**config.mk**
```make
export PLATFORM = asap7
export DESIGN_NAME = rounding_div_pipe_flat
export DESIGN_NICKNAME = d
export VERILOG_FILES = /design/src/rtl/rounding_div_pipe_if.sv /design/src/rtl/rounding_div_pipe.sv /design/src/flat_wrapper.sv
export SDC_FILE = /design/constraint.sdc
export NUM_CORES = 1
export LEC_CHECK = 0
export BUFFER_PORTS_ARGS = -buffer_cell BUFx4_ASAP7_75t_R
export CELL_PAD_IN_SITES_DETAIL_PLACEMENT = 0
export CELL_PAD_IN_SITES_GLOBAL_PLACEMENT = 1
export CORE_MARGIN = 0.5
export CORE_UTILIZATION = 46
export CORNER = BC
export CTS_CLUSTER_DIAMETER = 8
export CTS_CLUSTER_SIZE = 10
export DETAILED_ROUTE_END_ITERATION = 16
export HOLD_SLACK_MARGIN = 3.0
export PLACE_DENSITY = 0.85
export RECOVER_POWER = 25
export SYNTH_ARGS = -nofsm -noshare
export SYNTH_HDL_FRONTEND = slang
export SYNTH_SLANG_ARGS = --single-unit
```
**constraint.sdc**
```tcl
# times in ps, capacitances in fF
create_clock -name clk -period 280 [get_ports clk]
set_input_delay 56 -clock clk [delete_from_list [all_inputs] [get_ports clk]]
set_output_delay 56 -clock clk [all_outputs]
set_load 0.5 [all_outputs]
```
**src/rtl/rounding_div_pipe_if.sv**
```systemverilog
// Handshake bundle for rounding_div_pipe: upstream sample channel, downstream result channel.
// master drives samples and out_ready; slave is the divider side.
interface rounding_div_pipe_if #(
   parameter int IN_WIDTH  = 16,
   parameter int OUT_WIDTH = 8,
   parameter int MAX_SHIFT = 7
);
   localparam int SHIFT_W = ($clog2(MAX_SHIFT + 1) > 1) ? $clog2(MAX_SHIFT + 1) : 1;

   logic                 in_valid;
   logic                 in_ready;
   logic [IN_WIDTH-1:0]  in_data;
   logic [SHIFT_W-1:0]   in_shift;
   logic [1:0]           in_mode;
   logic                 out_valid;
   logic                 out_ready;
   logic [OUT_WIDTH-1:0] out_data;
   logic                 out_sat;
   logic [15:0]          sat_count;

   modport master (
      output in_valid, in_data, in_shift, in_mode, out_ready,
      input  in_ready, out_valid, out_data, out_sat, sat_count
   );

   modport slave (
      input  in_valid, in_data, in_shift, in_mode, out_ready,
      output in_ready, out_valid, out_data, out_sat, sat_count
   );
endinterface

```
**src/rtl/rounding_div_pipe.sv**
```systemverilog
// Divide by 2^k with truncate / half-up / half-even rounding and saturation; 2-stage pipe, 2-cycle latency.
// Stages advance only into an empty or draining slot, so out_ready low stalls both stages without loss.
module rounding_div_pipe #(
   parameter int IN_WIDTH  = 16,
   parameter int OUT_WIDTH = 8,
   parameter int MAX_SHIFT = 7
) (
   input logic                clk,
   input logic                rst,
   rounding_div_pipe_if.slave bus
);
   localparam int SHIFT_W = ($clog2(MAX_SHIFT + 1) > 1) ? $clog2(MAX_SHIFT + 1) : 1;
   localparam logic [SHIFT_W-1:0] MAX_K = SHIFT_W'(MAX_SHIFT);

   // Stage 1 registers
   logic                 r_s1_vld;
   logic [IN_WIDTH-1:0]  r_s1_q;
   logic                 r_s1_half;
   logic                 r_s1_sticky;
   logic [1:0]           r_s1_mode;

   // Stage 2 registers
   logic                 r_s2_vld;
   logic [OUT_WIDTH-1:0] r_s2_dat;
   logic                 r_s2_sat;
   logic [15:0]          r_sat_cnt;

   logic [SHIFT_W-1:0]   w_k;
   logic [IN_WIDTH-1:0]  w_low_mask;
   logic [IN_WIDTH-1:0]  w_q;
   logic                 w_half;
   logic                 w_sticky;
   logic                 w_s2_load;
   logic                 w_s1_adv;
   logic                 w_s1_load;
   logic                 w_up;
   logic [IN_WIDTH:0]    w_qr;
   logic                 w_ovf;
   logic [OUT_WIDTH-1:0] w_res;

   // w_low_mask covers the k discarded bits; its top bit is the half bit, the rest feed sticky.
   always_comb begin
      w_k        = (bus.in_shift > MAX_K) ? MAX_K : bus.in_shift;
      w_low_mask = (IN_WIDTH'(1) << w_k) - IN_WIDTH'(1);
      w_q        = bus.in_data >> w_k;
      w_half     = |(bus.in_data & (w_low_mask ^ (w_low_mask >> 1)));
      w_sticky   = |(bus.in_data & (w_low_mask >> 1));
   end

   assign w_s2_load    = !r_s2_vld || bus.out_ready;
   assign w_s1_adv     = r_s1_vld && w_s2_load;
   assign w_s1_load    = !r_s1_vld || w_s1_adv;
   assign bus.in_ready = w_s1_load;

   always_ff @(posedge clk or posedge rst) begin
      if (rst) begin
         r_s1_vld    <= 1'b0;
         r_s1_q      <= '0;
         r_s1_half   <= 1'b0;
         r_s1_sticky <= 1'b0;
         r_s1_mode   <= 2'b00;
      end else if (w_s1_load) begin
         r_s1_vld <= bus.in_valid;
         if (bus.in_valid) begin
            r_s1_q      <= w_q;
            r_s1_half   <= w_half;
            r_s1_sticky <= w_sticky;
            r_s1_mode   <= bus.in_mode;
         end
      end
   end

   always_comb begin
      w_up = 1'b0;
      case (r_s1_mode)
         2'b00:   w_up = 1'b0;
         2'b10:   w_up = r_s1_half && (r_s1_sticky || r_s1_q[0]);
         default: w_up = r_s1_half;
      endcase
      w_qr  = {1'b0, r_s1_q} + {{IN_WIDTH{1'b0}}, w_up};
      w_ovf = |w_qr[IN_WIDTH:OUT_WIDTH];
      w_res = w_ovf ? {OUT_WIDTH{1'b1}} : w_qr[OUT_WIDTH-1:0];
   end

   always_ff @(posedge clk or posedge rst) begin
      if (rst) begin
         r_s2_vld <= 1'b0;
         r_s2_dat <= '0;
         r_s2_sat <= 1'b0;
      end else if (w_s2_load) begin
         r_s2_vld <= r_s1_vld;
         if (r_s1_vld) begin
            r_s2_dat <= w_res;
            r_s2_sat <= w_ovf;
         end
      end
   end

   // Counts delivered saturations only, and parks at all ones.
   always_ff @(posedge clk or posedge rst) begin
      if (rst) begin
         r_sat_cnt <= 16'h0000;
      end else if (r_s2_vld && bus.out_ready && r_s2_sat && (r_sat_cnt != 16'hFFFF)) begin
         r_sat_cnt <= r_sat_cnt + 16'd1;
      end
   end

   assign bus.out_valid = r_s2_vld;
   assign bus.out_data  = r_s2_dat;
   assign bus.out_sat   = r_s2_sat;
   assign bus.sat_count = r_sat_cnt;
endmodule

```
**src/flat_wrapper.sv**
```systemverilog
// flat-port wrapper written by rule: the top's interface ports become plain ports
module rounding_div_pipe_flat 
#(
   parameter int IN_WIDTH  = 16,
   parameter int OUT_WIDTH = 8,
   parameter int MAX_SHIFT = 7
)
  (clk, rst, bus_in_valid, bus_in_data, bus_in_shift, bus_in_mode, bus_out_ready, bus_in_ready, bus_out_valid, bus_out_data, bus_out_sat, bus_sat_count);
  rounding_div_pipe_if #(.IN_WIDTH(IN_WIDTH), .OUT_WIDTH(OUT_WIDTH), .MAX_SHIFT(MAX_SHIFT)) bus_i ();
  input logic clk;
  input logic rst;
  input wire logic [$bits(bus_i.in_valid)-1:0] bus_in_valid;
  input wire logic [$bits(bus_i.in_data)-1:0] bus_in_data;
  input wire logic [$bits(bus_i.in_shift)-1:0] bus_in_shift;
  input wire logic [$bits(bus_i.in_mode)-1:0] bus_in_mode;
  input wire logic [$bits(bus_i.out_ready)-1:0] bus_out_ready;
  output wire logic [$bits(bus_i.in_ready)-1:0] bus_in_ready;
  output wire logic [$bits(bus_i.out_valid)-1:0] bus_out_valid;
  output wire logic [$bits(bus_i.out_data)-1:0] bus_out_data;
  output wire logic [$bits(bus_i.out_sat)-1:0] bus_out_sat;
  output wire logic [$bits(bus_i.sat_count)-1:0] bus_sat_count;
  assign bus_i.in_valid = bus_in_valid;
  assign bus_i.in_data = bus_in_data;
  assign bus_i.in_shift = bus_in_shift;
  assign bus_i.in_mode = bus_in_mode;
  assign bus_i.out_ready = bus_out_ready;
  assign bus_in_ready = bus_i.in_ready;
  assign bus_out_valid = bus_i.out_valid;
  assign bus_out_data = bus_i.out_data;
  assign bus_out_sat = bus_i.out_sat;
  assign bus_sat_count = bus_i.sat_count;
  rounding_div_pipe #(.IN_WIDTH(IN_WIDTH), .OUT_WIDTH(OUT_WIDTH), .MAX_SHIFT(MAX_SHIFT)) u_core (.clk(clk), .rst(rst), .bus(bus_i));
endmodule
```
======== Word level (Yosys, flattened, before mapping) ========
Index checks and enable logic that the tools add are counted.
word-level totals
  output and inout port bits .............. 27
  bits of input ports ..................... 25
  register bits after elaboration ......... 47
  logic and storage cells ................. 37
cells by class
  multiplexer cells ....................... 2
  equality and inequality tests ........... 2
  $add $sub $neg .......................... 3
  bitwise operators ....................... 3
  reductions and logical operators ........ 16
  shift-type cells ........................ 2
operators by type and width
  kind                                                                  count
  16-bit OR reduction                                                   2
  16-bit by 1-bit adder with 17-bit output                              1
  16-bit by 1-bit adder with 16-bit output, second input constant       1
  16-bit by 15-bit bitwise AND with 16-bit output                       1
  16-bit bitwise AND                                                    1
  16-bit inequality test, second input constant                         1
  1-bit by 3-bit << shifter with 16-bit output, first input constant    1
  16-bit by 3-bit >> shifter with 16-bit output                         1
  16-bit by 2-bit subtractor with 16-bit output, second input constant  1
  16-bit by 15-bit XOR with 16-bit output                               1
  9-bit OR reduction                                                    1
  8-bit 2-to-1 mux                                                      1
  1-bit logical AND                                                     5
  2-bit AND reduction                                                   2
  1-bit logical OR                                                      3
  2-bit == test, second input constant                                  1
  1-bit logical NOT                                                     2
  2-bit logical NOT                                                     1
  1-bit case mux with 2 select lines                                    1

======== Longest topological paths before layout ========
Gate-level depths: netlist of run 1.
  depth in word-level cells ............... 6
  mapped depth ............................ 7

======== Worst setup path after synthesis of run 1 ========
No wires, ideal clock.
  path type ............................... register -> register
  start ................................... reg u_core.r_s1_q[1]
  end ..................................... reg u_core.r_s2_dat[0], in the netlist u_core.bus.out_data[0]
  stages on the path, launching flop included .. 7
  data arrival time ....................... 201.9 ps
  setup slack ............................. 63.3 ps
  cell sequence ........................... DFFASRHQNx1 -> OR4x1 -> OR3x2 -> NAND2x1 -> AO221x1 -> BUFx3 -> OA31x2
on the way
  word-level cells in the longest chain between the ends .. 3
RTL lines
  what                                      line                     RTL
  from (decl)                               rounding_div_pipe.sv:17  logic [IN_WIDTH-1:0] r_s1_q;
  from (signal assigned)                    rounding_div_pipe.sv:65  r_s1_q <= w_q;
  16-bit by 1-bit adder with 17-bit output  rounding_div_pipe.sv:80  w_qr = {1'b0, r_s1_q} + {{IN_WIDTH{1'b0}}, w_up};
  9-bit OR reduction                        rounding_div_pipe.sv:81  w_ovf = |w_qr[IN_WIDTH:OUT_WIDTH];
  8-bit 2-to-1 mux                          rounding_div_pipe.sv:82  w_res = w_ovf ? {OUT_WIDTH{1'b1}} : w_qr[OUT_WIDTH-1:0];
  to (signal assigned)                      rounding_div_pipe.sv:93  r_s2_dat <= w_res;
  to (decl)                                 rounding_div_pipe.sv:24  logic [OUT_WIDTH-1:0] r_s2_dat;
Every way passes these cells.
A chain may end at the register's enable or synchronous reset.

======== Worst setup path after layout of run 1 ========
  start ................................... reg u_core.r_s1_q[1]
  end ..................................... reg u_core.r_s2_dat[2], in the netlist u_core.bus.out_data[2]
on the way
  word-level cells in the longest chain between the ends .. 3
RTL lines
  what                                          line
  16-bit by 1-bit adder with 17-bit output (*)  rounding_div_pipe.sv:80
  9-bit OR reduction                            rounding_div_pipe.sv:81
  8-bit 2-to-1 mux (*)                          rounding_div_pipe.sv:82
Every way passes the cells marked *; elsewhere a longest branch is shown, timed or not.

==> results of run 1 <==
[report_power, final]
| group | switching (mW) | internal, mW |
|---|---|---|
| registers | 0.0798 | 0.311 |
| logic | 0.146 | 0.212 |
| clock network | 0.0809 | 0.0481 |
[area by class of cell]
class	instances	area, um^2	area share
Multi-Input combinational cell	226	25.4	0.454
Sequential cell	47	17.8	0.318
Timing Repair Buffer	54	5.45	0.0974
Inverter	54	2.36	0.0422
Tap cell	74	2.16	0.0386
Tie cell	47	2.06	0.0367
Clock buffer	7	0.612	0.0109
Clock inverter	1	0.102	0.00182
[cell usage after synthesis (all sizes together)]
cell,number
OR5,2
NOR2,11
AO21,23
NOR3,1
OR2,6
AO211,1
OA31,9
DFFASRHQN,47
OAI21,6
AO221,1
NAND3,1
AND2,7
AOI211,1
AND4,7
OAI22,2
AOI21,19
OR3,22
TIEHI,1
XOR2,4
NAND2,27
OA21,8
AO22,3
AND5,2
AND3,8
OA211,32
INV,54
BUF,19
XNOR2,15
OR4,8
[registers in the layout, summed over array words and instances, names as in the netlist]
register	flops
u_core.bus.out_sat	1
u_core.bus.out_data	8
u_core.r_s1_q	16
u_core.bus.sat_count	16
u_core.r_s1_sticky	1
u_core.r_s1_vld	1
u_core.r_s1_mode	2
u_core.r_s1_half	1
u_core.bus.out_valid	1
[layer usage]
metal / vias to the layer above / wire length, um / GRT usage
M5: 0 / 19 / 0.0206
M1: 1309 / - / -
M2: 1747 / 314 / 0.190
M4: 25 / 39 / 0.0213
M6: 0 / 0 / 0
M7: - / 0 / 0
M3: 113 / 358 / 0.153
[how the worst min path moves through the flow]
stage                           endpoint         startpoint  depth (start not counted)
floorplan              u_core.r_s1_q[15]  u_core.r_s1_q[15]                          1
global placement       u_core.r_s1_q[15]  u_core.r_s1_q[15]                          1
detailed placement     u_core.r_s1_q[15]  u_core.r_s1_q[15]                          1
CTS                 u_core.bus.out_valid      bus_out_ready                          2
global route        u_core.bus.out_valid      bus_out_ready                          2
finish              u_core.bus.out_valid      bus_out_ready                          2
[critical path, stage by stage, from the launching register on]
cell,delay [ps]
DFFASRHQNx1,60
OR4x1,41
OR3x2,37
NAND2x1,12
AO221x1,46
OA31x2,31
[cells by family after synthesis]
logic type                count (synthesis)  synth area share
buffers and inverters                    73            0.0814
and+or+nand+nor                         102             0.203
xor gates and xnor gates                 19            0.0675
DFF                                      47             0.378
other                                     1          0.000929
AOI/OAI and AO/OA                       105             0.269
[through the flow]
stage	setup slack [ps]	instances
floorplan	63.3	393
global placement	45.9	502
detailed placement	42.8	502
CTS	36.6	510
global route	30.1	510
finish	36.2	510
==> results.toml, run 1 <==
[sta]
fin_hold_ws_ps = 22.8
period_needed_ps = 244
slew_headroom = 0.534
fin_crit_sh = 0.871
tns_ps = 0
max_freq_mhz = 4100
rsz0062_at_grt = "false"
report.final.slew_viol_count = 0
hold_violations = 0
setup_viol = 0
worst_pin_slew_ps = 149
skew_ps = 4.61

[cells_and_area]
antennaDiodeCount = 0
final_cell_area_um2 = 56.0
nNetsFinal = 460
final_layout_size_suffix_gt1_frac = 0.333
nFillCells = 541
final_cell_mix = "INVx1 (54), BUFx4 (51), DFFASRHQNx1 (47), TIEHIx1 (47), OA211x2 (32)"
layout_commonest_cell = "INVx1"
area_growth_pct = 18.8
post-route-util = 0.558

[drt]
drt_pre_antenna_iters = 3
vias_per_cell = 6.26
vias = 3194
wl_per_cell_um = 1.44
route.detailed.drc = 0
wirelength_um = 732
drt_iter0_markers = 53
ant_nets = 0

[placement]
postPlaceCellArea_um2 = 55.3
portBuffers = 51
dp_hpwl_um = 579
globalplace.congestion = 0.499

[clock_tree]
path_clk_slew_ps = 31
clk_path_buf_depth = 2
htree_levels = 2
cts_tree = "built"
post_cts_resized = 0
clk_latency_ps = 42
hold_buffers = 0
numCtsBuffers = 5
clock-sinks = 47
cts_setup_buffers = 0
cts_root_buf = "BUFx2"

[die]
fp.dieH_um = 11.1
num_io_pins = 52
coreArea_um2 = 100
die_w_um = 11.1
rows = 37
dieArea_um2 = 124
start_util = 0.469

[critical_path]
path_class = "reg -> reg"
r2r_slack_ps = 36
r2r-start = "u_core.r_s1_q[1]"
required_ps = 307
rr_worst_depth = 5
startpoint = "u_core.r_s1_q[1]"
cp-start-kind = "flip-flop"
r2r_end = "u_core.bus.out_data[2]"
critPathCapture = "u_core.bus.out_data[2]"
cp.arrival_ps = 271
critPathMaxFanout = 9
cp-end-kind = "flip-flop"

[synth]
synthCells = 347
synth_cell_types = 36
yosys.area.top_type = "DFFASRHQNx1"
ys_seq_area_frac = 0.378
yosysWarnings = 1
synth_seq_cells = 47
synth.area.top_cells = "DFFASRHQNx1 (38%), OA211x2 (7.9%), INVx1 (5.0%)"
synth_area_um2 = 47.1
avgSynthCellArea_um2 = 0.136
yosysTopAreaCellShare = 0.378

[grt]
grt_pass1_wl_mm = 1.30
grt_max_degree = 48
grt_overflow = 0
grt_pass1_vias = 3060
grt.total_usage = 0.0785

[worst_hold_path]
hold_path_class = "in -> reg"

[power_and_ir_drop]
power_uw = 878
power_leakage_nw = 30.9
power.density_mw_per_mm2 = 15700
peakVddDrop_mv = 7.17

[run_status]
status = "finished clean"

[run]
max-cap-violations = 0
(Power assumes the default switching activity.)
==> inputs of run 2 (changes only) <==
Settings changed: CORE_UTILIZATION 46 to 50, PLACE_DENSITY 0.85 to 0.9.
Clock period 280 ps to 303 ps, I/O delays scaled along.
==> results.toml, run 2 (synthesis gave the netlist of run 1 again) <==
[critical_path]
cp-end-kind = "flip-flop"
crit_slowest_cell = "DFFASRHQNx1"
required_ps = 331
critPathMaxFanout = 9
r2r-start = "u_core.r_s1_q[1]"
cp_cell_sequence = "OR4x1 > OR3x2 > NAND2x1 > AO221x1 > OA31x2"
cp.arrival_ps = 272
path_class = "reg -> reg"
startpoint = "u_core.r_s1_q[1]"
crit_buf_inv = 0
critical-path-top-delay-family = "simple AND/OR/NAND/NOR gates"
slowest_delay_ps = 60
cp-start-kind = "flip-flop"

[clock_tree]
hold_buffers = 0
post_cts_resized = 0
htree_levels = 2
path_clk_slew_ps = 29
cts_setup_buffers = 0
clock-sinks = 47
clk_latency_ps = 42
cts_root_buf = "BUFx2"
clk_path_buf_depth = 2
numCtsBuffers = 5
cts_tree = "built"

[grt]
grt_max_degree = 48
grt_pass1_wl_mm = 1.28
grt.total_usage = 0.0845
grt_pass1_vias = 2979
grt_overflow = 0

[power_and_ir_drop]
peakVddDrop_mv = 5.00
p_switching_uw = 284
pwr-share-clk = 0.166
sequentialPowerShare = 0.437
power_uw = 829
power.density_mw_per_mm2 = 14800
power_leakage_nw = 30.9
internal_power_uw = 545
switching_share = 0.343
pwr-share-comb = 0.398

[sta]
report.final.slew_viol_count = 0
setup_viol = 0
worst_pin_slew_ps = 156
max_freq_mhz = 4090
hold_violations = 0
slew_headroom = 0.512
fin_hold_ws_ps = 28.5
fin_crit_sh = 0.806
finalWorstSetupSlack_ps = 58.7
tns_ps = 0
skew_ps = 4.57
rsz0062_at_grt = "false"
period_needed_ps = 244

[cells_and_area]
layout_commonest_cell = "INVx1"
area_growth_pct = 18.7
fin_cells = 505
nNetsFinal = 459
final_cell_mix = "INVx1 (54), BUFx4 (51), DFFASRHQNx1 (47), TIEHIx1 (47), OA211x2 (32)"
antennaDiodeCount = 0
final_layout_size_suffix_gt1_frac = 0.331
nFillCells = 512

[drt]
route.detailed.drc = 0
vias = 3235
wirelength_um = 752
wl_per_cell_um = 1.49
ant_nets = 0
drt_iter0_markers = 42
drt_pre_antenna_iters = 3
vias_per_cell = 6.41

[die]
start_util = 0.516
coreArea_um2 = 91.3
die_w_um = 10.7
fp.dieH_um = 10.7
rows = 35
dieArea_um2 = 115
num_io_pins = 52

[placement]
place_ws_ps = 64.1
placedCellCount = 497
portBuffers = 51
dp_hpwl_um = 589
globalplace.congestion = 0.518

[run]
max-cap-violations = 0

[run_status]
status = "finished clean"

[worst_hold_path]
hold_path_class = "in -> reg"
min_from = "bus_out_ready"
==> run 2: cell count changes in the layout (fill, tap and decap cells not counted), sizes merged <==
cell / previous run / this run
BUF: 61 / 60
==> run 2: path summary, 6_finish.rpt <==
path / endpoint / slack, ps / depth (start not counted)
setup / recovery: u_core.bus.out_data[3] / 59 / 5
hold / removal: u_core.bus.out_valid / 29 / 2
setup reg to reg: u_core.bus.out_data[3] / 59 / 5
hold reg to reg: u_core.bus.sat_count[15] / 40 / 1
max in group asynchronous: u_core.r_s1_mode[0] / 203 / 3
min in group asynchronous: u_core.bus.out_sat / 64 / 3
==> run 2: power groups by stage <==
stage / sequential (mW) / clock [mW] / combinational, mW
finish: 0.362 / 0.137 / 0.330
global route: 0.368 / 0.144 / 0.346
floorplan: 0.361 / 0 / 0.240
detailed placement: 0.370 / 0 / 0.331
global placement: 0.368 / 0 / 0.328
CTS: 0.362 / 0.139 / 0.331
==> run 2: area by class of cell <==
class	count	area, um^2	area share
Inverter	54	2.36	0.0423
Tap cell	70	2.04	0.0365
Timing Repair Buffer	53	5.37	0.0960
Clock buffer	7	0.773	0.0138
Tie cell	47	2.06	0.0368
Clock inverter	1	0.0729	0.00130
Multi-Input combinational cell	226	25.4	0.455
Sequential cell	47	17.8	0.319
==> run 2: worst reg2reg max path, stage delays in order, from the launching register on <==
cell	delay (ps)
DFFASRHQNx1	60
OR4x1	42
OR3x2	38
NAND2x1	14
AO221x1	47
OA31x2	32
==> run 2: per-stage QoR <==
stage / util / cell area (um^2)
final: 0.612 / 55.9
after global routing: 0.612 / 55.9
after CTS: 0.612 / 55.9
after detailed placement: 0.603 / 55.1
after global placement: 0.603 / 55.1
after floorplan: - / 49.1
==> run 2: routing by layer <==
metal  routed length, um  vias to the layer above  global-route usage
M7                     0                        -                   0
M6                     0                        0                   0
M5                    21                        0              0.0213
M4                    41                       25              0.0199
M3                   383                      115               0.169
M2                   304                     1788               0.203
M1                     -                     1307                   -
